`src/rtl/lsr_sequencer_if.sv`:
```
// ---------------------------------------------------------------------------
// lsr_sequencer_if
// Command/response bundle between the ALSU front-end and lsr_sequencer.
//   req0_* / req1_* : two command channels (valid/ready, A, B, sel, count)
//   rsp_*           : registered result channel (valid/ready, id, data)
// Modports:
//   master : front-end side (drives commands, consumes responses)
//   slave  : sequencer side
// ---------------------------------------------------------------------------
interface lsr_sequencer_if #(
  parameter int WIDTH = 4,
  parameter int CNT_W = 3
);
  logic             req0_valid;
  logic             req0_ready;
  logic [WIDTH-1:0] req0_a;
  logic [WIDTH-1:0] req0_b;
  logic [2:0]       req0_sel;
  logic [CNT_W-1:0] req0_cnt;

  logic             req1_valid;
  logic             req1_ready;
  logic [WIDTH-1:0] req1_a;
  logic [WIDTH-1:0] req1_b;
  logic [2:0]       req1_sel;
  logic [CNT_W-1:0] req1_cnt;

  logic             rsp_valid;
  logic             rsp_ready;
  logic             rsp_id;
  logic [WIDTH-1:0] rsp_data;

  modport master (
    output req0_valid, req0_a, req0_b, req0_sel, req0_cnt,
    input  req0_ready,
    output req1_valid, req1_a, req1_b, req1_sel, req1_cnt,
    input  req1_ready,
    input  rsp_valid, rsp_id, rsp_data,
    output rsp_ready
  );

  modport slave (
    input  req0_valid, req0_a, req0_b, req0_sel, req0_cnt,
    output req0_ready,
    input  req1_valid, req1_a, req1_b, req1_sel, req1_cnt,
    output req1_ready,
    output rsp_valid, rsp_id, rsp_data,
    input  rsp_ready
  );
endinterface

```
`src/rtl/lsr_sequencer.sv`:
```
// ---------------------------------------------------------------------------
// lsr_sequencer
// Arbitrates two command channels and applies the selected logic/shift/rotate
// operation 'cnt' times, feeding each datapath result back as the next A.
// The final value is returned on a registered valid/ready response.
//
// Ports:
//   clk, rst_n : clock, asynchronous active-low reset
//   bus        : lsr_sequencer_if.slave (commands in, response out)
//   busy       : high whenever the FSM is not IDLE
//   lsr_a/b    : datapath operands (accumulator / captured B)
//   lsr_sel    : datapath operation select (captured sel)
//   lsr_out    : combinational datapath result
//
// Configuration macro:
//   LSR_SEQ_RR_ARB_EN : round-robin arbitration between channels;
//                       undefined gives fixed priority to channel 0.
// ---------------------------------------------------------------------------
module lsr_sequencer #(
  parameter int WIDTH = 4,
  parameter int CNT_W = 3
) (
  input  logic              clk,
  input  logic              rst_n,
  lsr_sequencer_if.slave    bus,
  output logic              busy,
  output logic [WIDTH-1:0]  lsr_a,
  output logic [WIDTH-1:0]  lsr_b,
  output logic [2:0]        lsr_sel,
  input  logic [WIDTH-1:0]  lsr_out
);

  typedef enum logic [1:0] {
    IDLE = 2'd0,
    EXEC = 2'd1,
    RESP = 2'd2
  } state_t;

  state_t           state;
  state_t           state_next;

  logic [WIDTH-1:0] acc;
  logic [WIDTH-1:0] b_q;
  logic [2:0]       sel_q;
  logic [CNT_W-1:0] remaining;
  logic             id_q;

  logic             any_valid;
  logic             grant_id;
  logic             accept;

  logic [WIDTH-1:0] pick_a;
  logic [WIDTH-1:0] pick_b;
  logic [2:0]       pick_sel;
  logic [CNT_W-1:0] pick_cnt;

  assign any_valid = bus.req0_valid | bus.req1_valid;
  assign accept    = (state == IDLE) && any_valid;

  // -------------------------------------------------------------------------
  // Arbitration
  // -------------------------------------------------------------------------
`ifdef LSR_SEQ_RR_ARB_EN
  // rr_ptr names the channel that wins a tie; it moves to the other channel
  // after every accept, so a channel never wins two ties in a row.
  logic rr_ptr;

  always_comb begin
    // NOTE: every signal assigned in always_comb gets a default first so no
    // path leaves it unassigned and no latch is inferred.
    grant_id = 1'b0;
    if (bus.req0_valid && bus.req1_valid) grant_id = rr_ptr;
    else                                  grant_id = !bus.req0_valid;
  end

  always_ff @(posedge clk or negedge rst_n) begin
    if (!rst_n)      rr_ptr <= 1'b0;
    else if (accept) rr_ptr <= ~grant_id;
  end
`else
  // Channel 0 always wins; channel 1 only when channel 0 is idle.
  always_comb begin
    // NOTE: every signal assigned in always_comb gets a default first so no
    // path leaves it unassigned and no latch is inferred.
    grant_id = 1'b0;
    if (!bus.req0_valid) grant_id = 1'b1;
  end
`endif

  assign pick_a   = grant_id ? bus.req1_a   : bus.req0_a;
  assign pick_b   = grant_id ? bus.req1_b   : bus.req0_b;
  assign pick_sel = grant_id ? bus.req1_sel : bus.req0_sel;
  assign pick_cnt = grant_id ? bus.req1_cnt : bus.req0_cnt;

  // -------------------------------------------------------------------------
  // FSM: state register
  // -------------------------------------------------------------------------
  always_ff @(posedge clk or negedge rst_n) begin
    // NOTE: sequential state uses non-blocking (<=) so every register samples
    // the pre-edge values, independent of statement order.
    if (!rst_n) state <= IDLE;
    else        state <= state_next;
  end

  // -------------------------------------------------------------------------
  // FSM: next-state logic
  // -------------------------------------------------------------------------
  always_comb begin
    state_next = state;
    unique case (state)
      IDLE: if (accept)
              state_next = (pick_cnt == '0) ? RESP : EXEC;
      EXEC: if (remaining == CNT_W'(1))
              state_next = RESP;
      RESP: if (bus.rsp_ready)
              state_next = IDLE;
      default: state_next = IDLE;
    endcase
  end

  // -------------------------------------------------------------------------
  // FSM: outputs
  // -------------------------------------------------------------------------
  always_comb begin
    busy           = 1'b0;
    bus.rsp_valid  = 1'b0;
    bus.req0_ready = 1'b0;
    bus.req1_ready = 1'b0;
    unique case (state)
      IDLE: begin
        bus.req0_ready = any_valid && !grant_id;
        bus.req1_ready = any_valid &&  grant_id;
      end
      EXEC: busy = 1'b1;
      RESP: begin
        busy          = 1'b1;
        bus.rsp_valid = 1'b1;
      end
      default: ;
    endcase
  end

  // -------------------------------------------------------------------------
  // Command capture and iteration
  // -------------------------------------------------------------------------
  always_ff @(posedge clk or negedge rst_n) begin
    if (!rst_n) begin
      acc       <= '0;
      b_q       <= '0;
      sel_q     <= '0;
      remaining <= '0;
      id_q      <= 1'b0;
    end else begin
      unique case (state)
        IDLE: if (accept) begin
          acc       <= pick_a;
          b_q       <= pick_b;
          sel_q     <= pick_sel;
          remaining <= pick_cnt;
          id_q      <= grant_id;
        end
        // EXEC is entered only with remaining >= 1 and left at 1, so the
        // decrement never wraps.
        EXEC: begin
          acc       <= lsr_out;
          remaining <= remaining - CNT_W'(1);
        end
        default: ;
      endcase
    end
  end

  // Datapath and response are driven straight from registers: no
  // combinational path from req* reaches lsr_* or rsp_*.
  assign lsr_a        = acc;
  assign lsr_b        = b_q;
  assign lsr_sel      = sel_q;
  assign bus.rsp_data = acc;
  assign bus.rsp_id   = id_q;

endmodule

```
`src/flat_wrapper.sv`:
```
// flat-port wrapper written by rule: the top's interface ports become plain ports
module lsr_sequencer_flat 
#(
  parameter int WIDTH = 4,
  parameter int CNT_W = 3
)
  (clk, rst_n, busy, lsr_a, lsr_b, lsr_sel, lsr_out, bus_req0_valid, bus_req0_a, bus_req0_b, bus_req0_sel, bus_req0_cnt, bus_req0_ready, bus_req1_valid, bus_req1_a, bus_req1_b, bus_req1_sel, bus_req1_cnt, bus_req1_ready, bus_rsp_valid, bus_rsp_id, bus_rsp_data, bus_rsp_ready);
  lsr_sequencer_if #(.WIDTH(WIDTH), .CNT_W(CNT_W)) bus_i ();
  input  logic clk;
  input  logic rst_n;
  output logic busy;
  output logic [WIDTH-1:0] lsr_a;
  output logic [WIDTH-1:0] lsr_b;
  output logic [2:0] lsr_sel;
  input  logic [WIDTH-1:0] lsr_out;
  input wire logic [$bits(bus_i.req0_valid)-1:0] bus_req0_valid;
  input wire logic [$bits(bus_i.req0_a)-1:0] bus_req0_a;
  input wire logic [$bits(bus_i.req0_b)-1:0] bus_req0_b;
  input wire logic [$bits(bus_i.req0_sel)-1:0] bus_req0_sel;
  input wire logic [$bits(bus_i.req0_cnt)-1:0] bus_req0_cnt;
  output wire logic [$bits(bus_i.req0_ready)-1:0] bus_req0_ready;
  input wire logic [$bits(bus_i.req1_valid)-1:0] bus_req1_valid;
  input wire logic [$bits(bus_i.req1_a)-1:0] bus_req1_a;
  input wire logic [$bits(bus_i.req1_b)-1:0] bus_req1_b;
  input wire logic [$bits(bus_i.req1_sel)-1:0] bus_req1_sel;
  input wire logic [$bits(bus_i.req1_cnt)-1:0] bus_req1_cnt;
  output wire logic [$bits(bus_i.req1_ready)-1:0] bus_req1_ready;
  output wire logic [$bits(bus_i.rsp_valid)-1:0] bus_rsp_valid;
  output wire logic [$bits(bus_i.rsp_id)-1:0] bus_rsp_id;
  output wire logic [$bits(bus_i.rsp_data)-1:0] bus_rsp_data;
  input wire logic [$bits(bus_i.rsp_ready)-1:0] bus_rsp_ready;
  assign bus_i.req0_valid = bus_req0_valid;
  assign bus_i.req0_a = bus_req0_a;
  assign bus_i.req0_b = bus_req0_b;
  assign bus_i.req0_sel = bus_req0_sel;
  assign bus_i.req0_cnt = bus_req0_cnt;
  assign bus_req0_ready = bus_i.req0_ready;
  assign bus_i.req1_valid = bus_req1_valid;
  assign bus_i.req1_a = bus_req1_a;
  assign bus_i.req1_b = bus_req1_b;
  assign bus_i.req1_sel = bus_req1_sel;
  assign bus_i.req1_cnt = bus_req1_cnt;
  assign bus_req1_ready = bus_i.req1_ready;
  assign bus_rsp_valid = bus_i.rsp_valid;
  assign bus_rsp_id = bus_i.rsp_id;
  assign bus_rsp_data = bus_i.rsp_data;
  assign bus_i.rsp_ready = bus_rsp_ready;
  lsr_sequencer #(.WIDTH(WIDTH), .CNT_W(CNT_W)) u_core (.clk(clk), .rst_n(rst_n), .bus(bus_i), .busy(busy), .lsr_a(lsr_a), .lsr_b(lsr_b), .lsr_sel(lsr_sel), .lsr_out(lsr_out));
endmodule
```
`config.mk`:
```
export PLATFORM = asap7
export DESIGN_NAME = lsr_sequencer_flat
export DESIGN_NICKNAME = d
export VERILOG_FILES = /design/src/rtl/lsr_sequencer_if.sv /design/src/rtl/lsr_sequencer.sv /design/src/flat_wrapper.sv
export SDC_FILE = /design/constraint.sdc
export NUM_CORES = 1
export LEC_CHECK = 0
export BUFFER_PORTS_ARGS = -buffer_cell BUFx2_ASAP7_75t_R
export CAP_MARGIN = 20
export CORE_MARGIN = 1
export CORE_UTILIZATION = 50
export CORNER = BC
export CTS_BUF_LIST = BUFx4_ASAP7_75t_R
export DETAILED_ROUTE_END_ITERATION = 12
export GPL_TIMING_DRIVEN = 0
export HOLD_SLACK_MARGIN = 3.0
export PLACE_DENSITY_LB_ADDON = 0.2
export SLEW_MARGIN = 40
export SYNTH_ARGS = -nofsm -noshare
export SYNTH_HDL_FRONTEND = slang
export SYNTH_SLANG_ARGS = --single-unit
export TNS_END_PERCENT = 10
```
`constraint.sdc`:
```
# times in ps, capacitances in fF
create_clock -name clk -period 175 [get_ports clk]
set_input_delay 8.75 -clock clk [delete_from_list [all_inputs] [get_ports clk]]
set_output_delay 8.75 -clock clk [all_outputs]
set_load 1 [all_outputs]
```
Yosys cells after proc, flatten, opt, wreduce, memory -nomap -nowiden
Cells that the tools add are included.

cells by class
  add/subtract/negate cells = 1
  equal/unequal tests = 6
  mux-type cells = 18
  bitwise operators = 1
  reduce and logical (&&, ||, !) cells = 10

operators with widths
  kind                                              number
  2-to-1 mux 4 bit                                  3
  2-to-1 mux 3 bit                                  3
  2-to-1 mux 2 bit                                  4
  case mux 4 bit (2 select lines)                   1
  case mux 2 bit (3 select lines)                   1
  case mux 3 bit (2 select lines)                   1
  2-to-1 mux 1 bit                                  5
  != test 2 x 1 -> 1 bit, second input constant     2
  AND reduction 2 bit                               2
  == test 3 x 1 -> 1 bit, second input constant     1
  logical AND 1 bit                                 3
  zero test 3 bit                                   1
  AND reduction 3 bit                               1
  subtractor 3 x 1 -> 3 bit, second input constant  1
  == test 2 x 1 -> 1 bit, second input constant     1
  == test 2 bit, second input constant              1
  zero test 2 bit                                   1
  != test 2 bit, second input constant              1
  nonzero test 2 bit                                1
  OR reduction 2 bit                                1
  bitwise OR 1 bit                                  1

storage, ports and cells
  bits in registers = 17
  input port bits = 37
  output and inout bits = 20
  word-level logic and storage cells = 42

Logic depth before layout (Yosys ltp)
Gate-level depths: netlist (run 1).

  word-level depth = 5
  mapped depth = 6

Worst setup path after synthesis (run 1)
OpenSTA, ideal clock, no wires.

  path kind = reg-to-reg
  from = register u_core.state[0]
  to = register u_core.remaining[1]
  setup time = 15.0 ps
  arrival = 154.3 ps
  required time = 160.0 ps
  path slack = 5.7 ps
  cell stages (with the launch flop) = 7
  buffers on the path = 2
  period minus slack after synthesis = 169.3 ps
  path through = DFFASRHQNx1 > BUFx6f > OA211x2 > BUFx6f > OA211x2 > AO221x1 > NAND2x1

on the way
  longest elaborated chain between the ends = 4
  elaborated cells between the ends (all ways) = 7
  those cells by class = eq/ne: 2; mux: 1; reduce/logical: 4

RTL lines
  what                                     RTL line                                   RTL
  start, declared                          lsr_sequencer.sv:39                        state_t state;
  start signal, assigned                   lsr_sequencer.sv:102                       else state <= state_next;
  zero test 2 bit                          lsr_sequencer.sv:58, lsr_sequencer.sv:154
  logical AND 1 bit                        lsr_sequencer.sv:58                        assign accept = (state == IDLE) && any_valid;
  != test 2 x 1 -> 1 bit (no source line)  -
  AND reduction 2 bit (no source line)     -
  end signal, assigned                     lsr_sequencer.sv:159                       remaining <= pick_cnt;
  end signal, assigned                     lsr_sequencer.sv:166                       remaining <= remaining - CNT_W'(1);
  end, declared                            lsr_sequencer.sv:45                        logic [CNT_W-1:0] remaining;

Parallel ways exist; a longest one is shown, timed or not.
A chain may end at the register's enable or synchronous reset.

Worst setup path in the final report (run 1)
  from = register u_core.state[1]
  to = register u_core.remaining[1]

The elaborated chain is that of the path after synthesis.

==> qor.yml, run 1 <==
status: "finished, final reports clean"
die_w_um: 7.732
place_congestion: 0.5050
start_util: 0.5367
synth_area_um2: 16.43
drv_slew: 0
cap_violations: 0
cts_tree: "done"
io-pin-count: 57
end_kind: "flop"
synth-async-reset-ratio: 1.000
mostFrequentLayoutCells: "BUFx2 (86), INVx1 (28), DFFASRHQNx1 (17), TIEHIx1 (17)"
hold_viol: 0
clockRootBuffer: "BUFx4"
drt-m2-wl_um: 111
whs_ps: 6.437
fin_ws_ps: 1.727
ys_warn_count: 1
ir_drop_mv: 23.73
dp_slack_ps: 0.1414
overflow: 0
hp-class: "input pin to flop"
ys.flop_type: "DFFASRHQNx1"
coreArea_um2: 30.62
row_count: 20
firstDrtPassIters: 2
tns_ps: 0
ys_seq_area_frac: 0.3922
clock_sinks: 17
ys_types: 23
drt-total-wl_um: 399
cp.required_ps: 201
fmaxAchievable_mhz: 5771
drc: 0
cts-htree-levels: 1
dp_hpwl_um: 305.6
clk_latency_ps: 38
clk_pin_slew_ps: 15
finalSetupViolCount: 0
maxSlewHeadroom: 0.8249
dr.first_iter.drc_count: 28
critical_path.startpoint_type: "flop"
finalInstanceArea_um2: 24.84
viasPerCell: 5.732
numPortBuffers: 55
place_area_um2: 22.31
leakage_nw: 12.81
synthCells: 134
grt_pass1_wl_um: 653
diodes: 0
area_delta_synth_final_pct: 51.19
dieHeight_um: 7.732
synth_seq_cells: 17
grt_pass1_vias: 1601
final_nets: 274
routed.top_layer: "M5"
dieArea_um2: 59.78
post-route-period-util: 0.9901
grt_max_degree: 18
path_class: "flop to flop"
routed-wl-m4_um: 51
power_per_cell_area_mw_per_mm2: 40630
min_period_ps: 173.3
avgSynthCellArea_um2: 0.1226
final_antenna_net_count: 0
clock_skew_ps: 1.481
vias: 1582
crit_arrival_ps: 199
route.m3.wl_um: 195
post_drt_wl_per_cell_um: 1.446
worstPathMaxFanout: 9
worst_slew_pin_slew_ps: 56.04
groute.usage.overall: 0.08468
rsz0062_at_grt: "yes"
drive_gt1_frac: 0.5297
cts_buffer_depth: 2
cts_buffers: 3
final_common_cell: "BUFx2"
[where the power goes]
group	switching (W)	internal, W
logic	0.000259	0.000332
registers	0.0000555	0.000263
clock network	0.0000455	0.0000546
[through the flow]
step                total power, W  utilization  std cells
floorplan                0.0007143            -        150
global placement         0.0008587       0.7286        245
detailed placement       0.0008707       0.7286        245
CTS                      0.0009969       0.8057        275
global route              0.001045       0.8114        276
finish                    0.001009       0.8114        276
[worst max-delay path: stages (launching register included)]
cell         delay [ps]
DFFASRHQNx1          53
OA211x2              35
BUFx6f               16
OA211x2              26
AO221x1              23
NAND2x1               8
[final timing paths]
path                                 start  cells after the start  slack (ps)                  end
hold reg to reg            u_core.lsr_b[0]                      1          40      u_core.lsr_b[0]
setup / recovery           u_core.state[1]                      5           2  u_core.remaining[1]
max in group asynchronous            rst_n                      4         152      u_core.lsr_b[0]
setup reg to reg           u_core.state[1]                      5           2  u_core.remaining[1]
hold / removal              bus_req1_valid                      5           6    u_core.bus.rsp_id
min in group asynchronous            rst_n                      4          10      u_core.lsr_b[3]
[synthesized netlist by cell type, drive strengths merged, types with 3 or more instances]
master,count,share of area
INV,28,0.075
DFFASRHQN,17,0.39
AO21,13,0.069
NAND2,13,0.069
BUF,11,0.059
AND2,10,0.053
OA211,9,0.064
AOI21,7,0.050
OR2,6,0.032
AO22,4,0.032
AND3,3,0.016
OR3,3,0.016
[cell families (layout without fill, tap and decap cells)]
family	after synthesis	in the layout	share of synthesized area
other	1	17	0.002662
AO/OA/AOI/OAI	40	40	0.2733
flip-flops	17	17	0.3922
AND/OR/NAND/NOR	37	37	0.1979
buffers and inverters	39	125	0.1340
[metal layers]
metal  vias up  global-route usage
M6           0                   0
M5           0             0.04649
M3         131              0.1810
M4          39             0.02663
M2         795              0.1595
M7           -                   0
M1         617                   -
[timing repair]
action                                  in CTS  in global routing
endpoints found under the setup margin       7                  9
setup buffers                                2                  1
endpoints found under the hold margin       30                  0
resized for setup                            1                  2
hold buffers                                24                  0
[flip-flops by register name, indices dropped and copies added (netlist names)]
name / count
u_core.lsr_b: 4
u_core.bus.rsp_id: 1
u_core.remaining: 3
u_core.state: 2
u_core.bus.rsp_data: 4
u_core.lsr_sel: 3
[area by class of cell]
type	count	area, µm²
sequential	17	6.444
multi-input combinational	77	7.800
tap	40	1.166
tie	17	0.7436
buffer	11	1.035
timing repair buffer	82	6.022
inverter	28	1.225
fill	147	5.774
clock buffer	4	0.4082
(Power assumes the default switching activity.)
==> inputs of run 2 (changes only) <==
- clock period: 175 -> 220 ps (I/O delays scaled with it)
==> qor.yml, run 2 (synthesized netlist as in run 1, its figures left out) <==
status: "finished, final reports clean"  # unchanged
whs_ps: 8.067  # was 6.437 ps
end_kind: "flop"  # unchanged
fmaxAchievable_mhz: 5234  # was 5771 MHz
coreArea_um2: 30.62  # unchanged
path_class: "flop to flop"  # unchanged
ir_drop_mv: 18.07  # was 23.73 mV
place_area_um2: 22.31  # unchanged
tns_ps: 0  # unchanged
maxSlewHeadroom: 0.8280  # was 0.8249
grt_max_degree: 18  # unchanged
overflow: 0  # unchanged
finalInstanceArea_um2: 24.47  # was 24.84 µm²
numPortBuffers: 55  # unchanged
whs_endpoint: "u_core.bus.rsp_id"  # unchanged
clockRootBuffer: "BUFx4"  # unchanged
finalSetupViolCount: 0  # unchanged
firstDrtPassIters: 2  # unchanged
grtUsagem4: 0.02873  # was 0.02663
r2r_start: "u_core.state[0]"  # was u_core.state[1]
die_w_um: 7.732  # unchanged
reg2reg_setup_slack_ps: 29  # was 2 ps
worst_slew_pin_slew_ps: 55.03  # was 56.04 ps
fill_cells: 153  # was 147
clock_sinks: 17  # unchanged
dr.first_iter.drc_count: 34  # was 28
clock_skew_ps: 1.584  # was 1.481 ps
grt.m3_usage: 0.1747  # was 0.1810
leakage_nw: 12.48  # was 12.81 nW
groute.usage.overall: 0.08345  # was 0.08468
r2r_end: "u_core.lsr_b[3]"  # was u_core.remaining[1]
numPlacedInstances: 245  # unchanged
hold_viol: 0  # unchanged
viasPerCell: 5.656  # was 5.732
diodes: 0  # unchanged
drc: 0  # unchanged
clk_latency_ps: 38  # about the same
cap_violations: 0  # unchanged
row_count: 20  # unchanged
hp-class: "input pin to flop"  # unchanged
cts-htree-levels: 1  # unchanged
grt_pass1_vias: 1538  # was 1601
fin_ws_ps: 28.96  # was 1.727 ps
dp_hpwl_um: 305.6  # unchanged
start_util: 0.5367  # unchanged
cp.required_ps: 244  # was 201 ps
dp_slack_ps: 45.14  # was 0.1414 ps
dieHeight_um: 7.732  # unchanged
grt_pass1_wl_um: 642  # was 653 µm
post_drt_wl_per_cell_um: 1.436  # was 1.446 µm
use_m2: 0.1601  # was 0.1595
final_nets: 271  # was 274
rr_worst_depth: 7  # was 5
ctsResizeCount: 0  # was 1
power_per_cell_area_mw_per_mm2: 32330  # was 40630 mW/mm²
cts_tree: "done"  # unchanged
hold_path.startpoint: "bus_req1_valid"  # unchanged
final_common_cell: "BUFx2"  # unchanged
cts_buffers: 3  # unchanged
clk_pin_slew_ps: 15  # about the same
dieArea_um2: 59.78  # unchanged
drive_gt1_frac: 0.5236  # was 0.5297
area_delta_synth_final_pct: 48.89  # was 51.19%
drv_slew: 0  # unchanged
fin_cells: 273  # was 276
drt-total-wl_um: 392  # was 399 µm
cts_setup_buffers: 0  # was 2
mostFrequentLayoutCells: "BUFx2 (86), INVx1 (28), DFFASRHQNx1 (17), TIEHIx1 (17)"  # unchanged
crit_arrival_ps: 215  # was 199 ps
cts_buffer_depth: 2  # unchanged
min_period_ps: 191.0  # was 173.3 ps
place_congestion: 0.5050  # unchanged
rsz0062_at_grt: "no"  # was yes
final_antenna_net_count: 0  # unchanged
worstPathMaxFanout: 10  # was 9
io-pin-count: 57  # unchanged
vias: 1544  # was 1582
worstHoldPathCells: 5  # unchanged
top_usage_layer: "M3"  # unchanged
critical_path.startpoint_type: "flop"  # unchanged
post-route-period-util: 0.8684  # was 0.9901
run 2: changes by cell type in the layout (fill, tap and decap cells not counted), sizes merged:
| cell | before | now |
|---|---|---|
| BUF | 97 | 94 |
run 2: how the worst max path moves through the flow:
| stage | endpoint | slack [ps] | from |
|---|---|---|---|
| finish | u_core.lsr_b[3] | 29 | u_core.state[0] |
| global route | u_core.lsr_b[3] | 26 | u_core.state[0] |
| CTS | u_core.lsr_b[3] | 30 | u_core.state[0] |
| detailed placement | u_core.lsr_b[3] | 45 | u_core.state[0] |
| global placement | u_core.lsr_b[1] | 46 | u_core.state[0] |
| floorplan | u_core.remaining[1] | 51 | u_core.state[0] |
run 2: stage by stage:
step / utilization / power, W
6_report: 0.7990 / 0.0007909
3_3_place_gp: 0.7286 / 0.0006831
4_1_cts: 0.7990 / 0.0007922
2_1_floorplan: - / 0.0005682
3_5_place_dp: 0.7286 / 0.0006926
5_1_grt: 0.7990 / 0.0008194
run 2: per-layer routing:
metal	part of all wire	routed length (µm)
M3	0.48	190
M5	0.099	39
M4	0.12	47
M6	0	0
M7	0	0
M2	0.29	114
run 2: what timing repair did:
item	in CTS	in global routing
endpoints found under the hold margin	30	0
setup endpoints to repair	0	0
hold buffers	24	0
run 2: final cells by class:
cell class	instances	area [µm²]	share of cell area
Multi-Input combinational cell	77	7.742	0.3164
Sequential cell	17	6.444	0.2634
Timing Repair Buffer	79	5.759	0.2354
Inverter	28	1.225	0.05006
Tap cell	40	1.166	0.04768
Buffer	11	0.9769	0.03993
Tie cell	17	0.7436	0.03039
Clock buffer	4	0.4082	0.01669
run 2: worst max-delay path, stage by stage (launching register included):
cell and delay, ps:
DFFASRHQNx1 43, BUFx6f 18, OA211x2 29, BUFx6f 16
BUFx3 19, OA211x2 28, BUFx2 15, AOI21x1 8
run 2: power by group:
group          switching [W]  internal (W)  leakage [nW]   total, W
logic               0.000203      0.000254          10.2   0.000457
registers          0.0000442      0.000209          2.02   0.000253
clock network      0.0000370     0.0000434         0.304  0.0000804
==> inputs of run 3 (changes only) <==
- clock period: 220 -> 185 ps (I/O delays scaled with it)
==> qor.yml, run 3 (synthesized netlist as in run 1, its figures left out) <==
status: "finished, final reports clean"  # unchanged
place_congestion: 0.5050  # unchanged
cap_violations: 0  # unchanged
drt-total-wl_um: 393  # was 392 µm
routed-wl-m4_um: 45  # was 47 µm
crit_arrival_ps: 203  # was 215 ps
clock_sinks: 17  # unchanged
path_class: "flop to flop"  # unchanged
cts_buffer_depth: 2  # unchanged
drt-m2-wl_um: 116  # was 114 µm
overflow: 0  # unchanged
cts-htree-levels: 1  # unchanged
worstHoldPathCells: 5  # unchanged
cp.required_ps: 209  # was 244 ps
dr.first_iter.drc_count: 20  # was 34
whs_ps: 6.956  # was 8.067 ps
cts_buffers: 3  # unchanged
final_nets: 271  # unchanged
worst_path_max_delay_cell: "DFFASRHQNx1"  # unchanged
grt_max_degree: 18  # unchanged
drive_gt1_frac: 0.5236  # unchanged
fill_cells: 155  # was 153
area_delta_synth_final_pct: 48.89  # unchanged
clock_skew_ps: 1.750  # was 1.584 ps
end_kind: "flop"  # unchanged
worst_slew_pin_slew_ps: 54.73  # was 55.03 ps
row_count: 20  # unchanged
mostFrequentLayoutCells: "BUFx2 (86), INVx1 (28), DFFASRHQNx1 (17), TIEHIx1 (17)"  # unchanged
final_common_cell: "BUFx2"  # unchanged
dieArea_um2: 59.78  # unchanged
fin_util: 0.7990  # unchanged
drc: 0  # unchanged
coreArea_um2: 30.62  # unchanged
post_drt_wl_per_cell_um: 1.440  # was 1.436 µm
rr_worst_depth: 6  # was 7
die_w_um: 7.732  # unchanged
diodes: 0  # unchanged
start_util: 0.5367  # unchanged
route.m3.wl_um: 191  # was 190 µm
crit_chain: "BUFx6f > OA211x2 > BUFx6f > BUFx3 > OA211x2 > AOI21x1"  # was BUFx6f > OA211x2 > BUFx6f > BUFx3 > OA211x2 > BUFx2 > AOI21x1
cp.depth: 6  # was 7
hp-class: "input pin to flop"  # unchanged
clk_pin_slew_ps: 15  # about the same
critical_path.startpoint_type: "flop"  # unchanged
dp_hpwl_um: 305.6  # unchanged
crit_buf_inv: 3  # was 4
maxSlewHeadroom: 0.8290  # was 0.8280
viasPerCell: 5.678  # was 5.656
power_per_cell_area_mw_per_mm2: 37820  # was 32330 mW/mm²
firstDrtPassIters: 2  # unchanged
vias: 1550  # was 1544
min_period_ps: 179.0  # was 191.0 ps
groute.usage.overall: 0.08431  # was 0.08345
grt_pass1_vias: 1579  # was 1538
cts_setup_buffers: 0  # unchanged
grt_pass1_wl_um: 649  # was 642 µm
finalSetupViolCount: 0  # unchanged
cts_tree: "done"  # unchanged
slowest_delay_ps: 43  # about the same
dieHeight_um: 7.732  # unchanged
drv_slew: 0  # unchanged
clockRootBuffer: "BUFx4"  # unchanged
hold_viol: 0  # unchanged
final_antenna_net_count: 0  # unchanged
clk_latency_ps: 38  # about the same
ir_drop_mv: 21.49  # was 18.07 mV
leakage_nw: 12.42  # was 12.48 nW
tns_ps: 0  # unchanged
ctsResizeCount: 0  # unchanged
numPortBuffers: 55  # unchanged
post-route-period-util: 0.9676  # was 0.8684
worstPathMaxFanout: 10  # unchanged
io-pin-count: 57  # unchanged
rsz0062_at_grt: "no"  # unchanged
fmaxAchievable_mhz: 5586  # was 5234 MHz
cp_top_family: "compound AO/OA/AOI/OAI gates"  # was buffers and inverters
-- run 3: cell counts in the layout (fill, tap and decap cells not counted) --
Identical to the previous run, type by type.
-- run 3: layout make-up --
class / count / area, µm² / share of cell area
buffer: 11 / 0.9769 / 0.03993
clock buffer: 4 / 0.4082 / 0.01669
tap: 40 / 1.166 / 0.04768
timing repair buffer: 79 / 5.759 / 0.2354
inverter: 28 / 1.225 / 0.05006
sequential: 17 / 6.444 / 0.2634
multi-input combinational: 77 / 7.742 / 0.3164
tie: 17 / 0.7436 / 0.03039
-- run 3: timing repair --
item	CTS	global route
endpoints found under the setup margin	0	0
endpoints found under the hold margin	30	0
hold buffers	24	0
-- run 3: report_power, final --
group          internal (W)  total [W]  leakage (nW)  switching (W)
Sequential         0.000249   0.000302          2.02      0.0000527
Combinational      0.000291   0.000529          10.1       0.000238
Clock             0.0000516  0.0000943         0.304      0.0000427
Total              0.000592   0.000925          12.4       0.000333
-- run 3: final timing paths --
kind                                   startpoint                end  slack, ps
worst max-delay path              u_core.state[0]    u_core.lsr_b[2]          6
worst min-delay path               bus_req1_valid  u_core.bus.rsp_id          7
worst max register to register    u_core.state[0]    u_core.lsr_b[2]          6
worst min register to register  u_core.lsr_sel[2]  u_core.lsr_sel[2]         40
max in group asynchronous                   rst_n    u_core.lsr_b[0]        162
min in group asynchronous                   rst_n    u_core.lsr_b[3]         10
-- run 3: worst reg2reg max path: stages, from the launching register on --
cell and delay (ps):
DFFASRHQNx1 43, BUFx6f 18, OA211x2 29, BUFx6f 15
BUFx3 20, OA211x2 30, AOI21x1 10
-- run 3: metrics by stage --
stage,std cells,setup WS (ps),area [µm²],power (W)
after floorplan,150,15.68,17.13,0.0006757
after global placement,245,11.13,22.31,0.0008123
after detailed placement,245,10.14,22.31,0.0008237
after CTS,273,7.277,24.47,0.0009279
after global routing,273,2.595,24.47,0.0009589
final,273,5.989,24.47,0.0009252
-- run 3: per-layer routing --
| metal | share of wire | GRT usage |
|---|---|---|
| M2 | 0.30 | 0.1608 |
| M3 | 0.49 | 0.1768 |
| M5 | 0.10 | 0.04793 |
| M7 | 0 | 0 |
| M6 | 0 | 0 |
| M4 | 0.11 | 0.02733 |
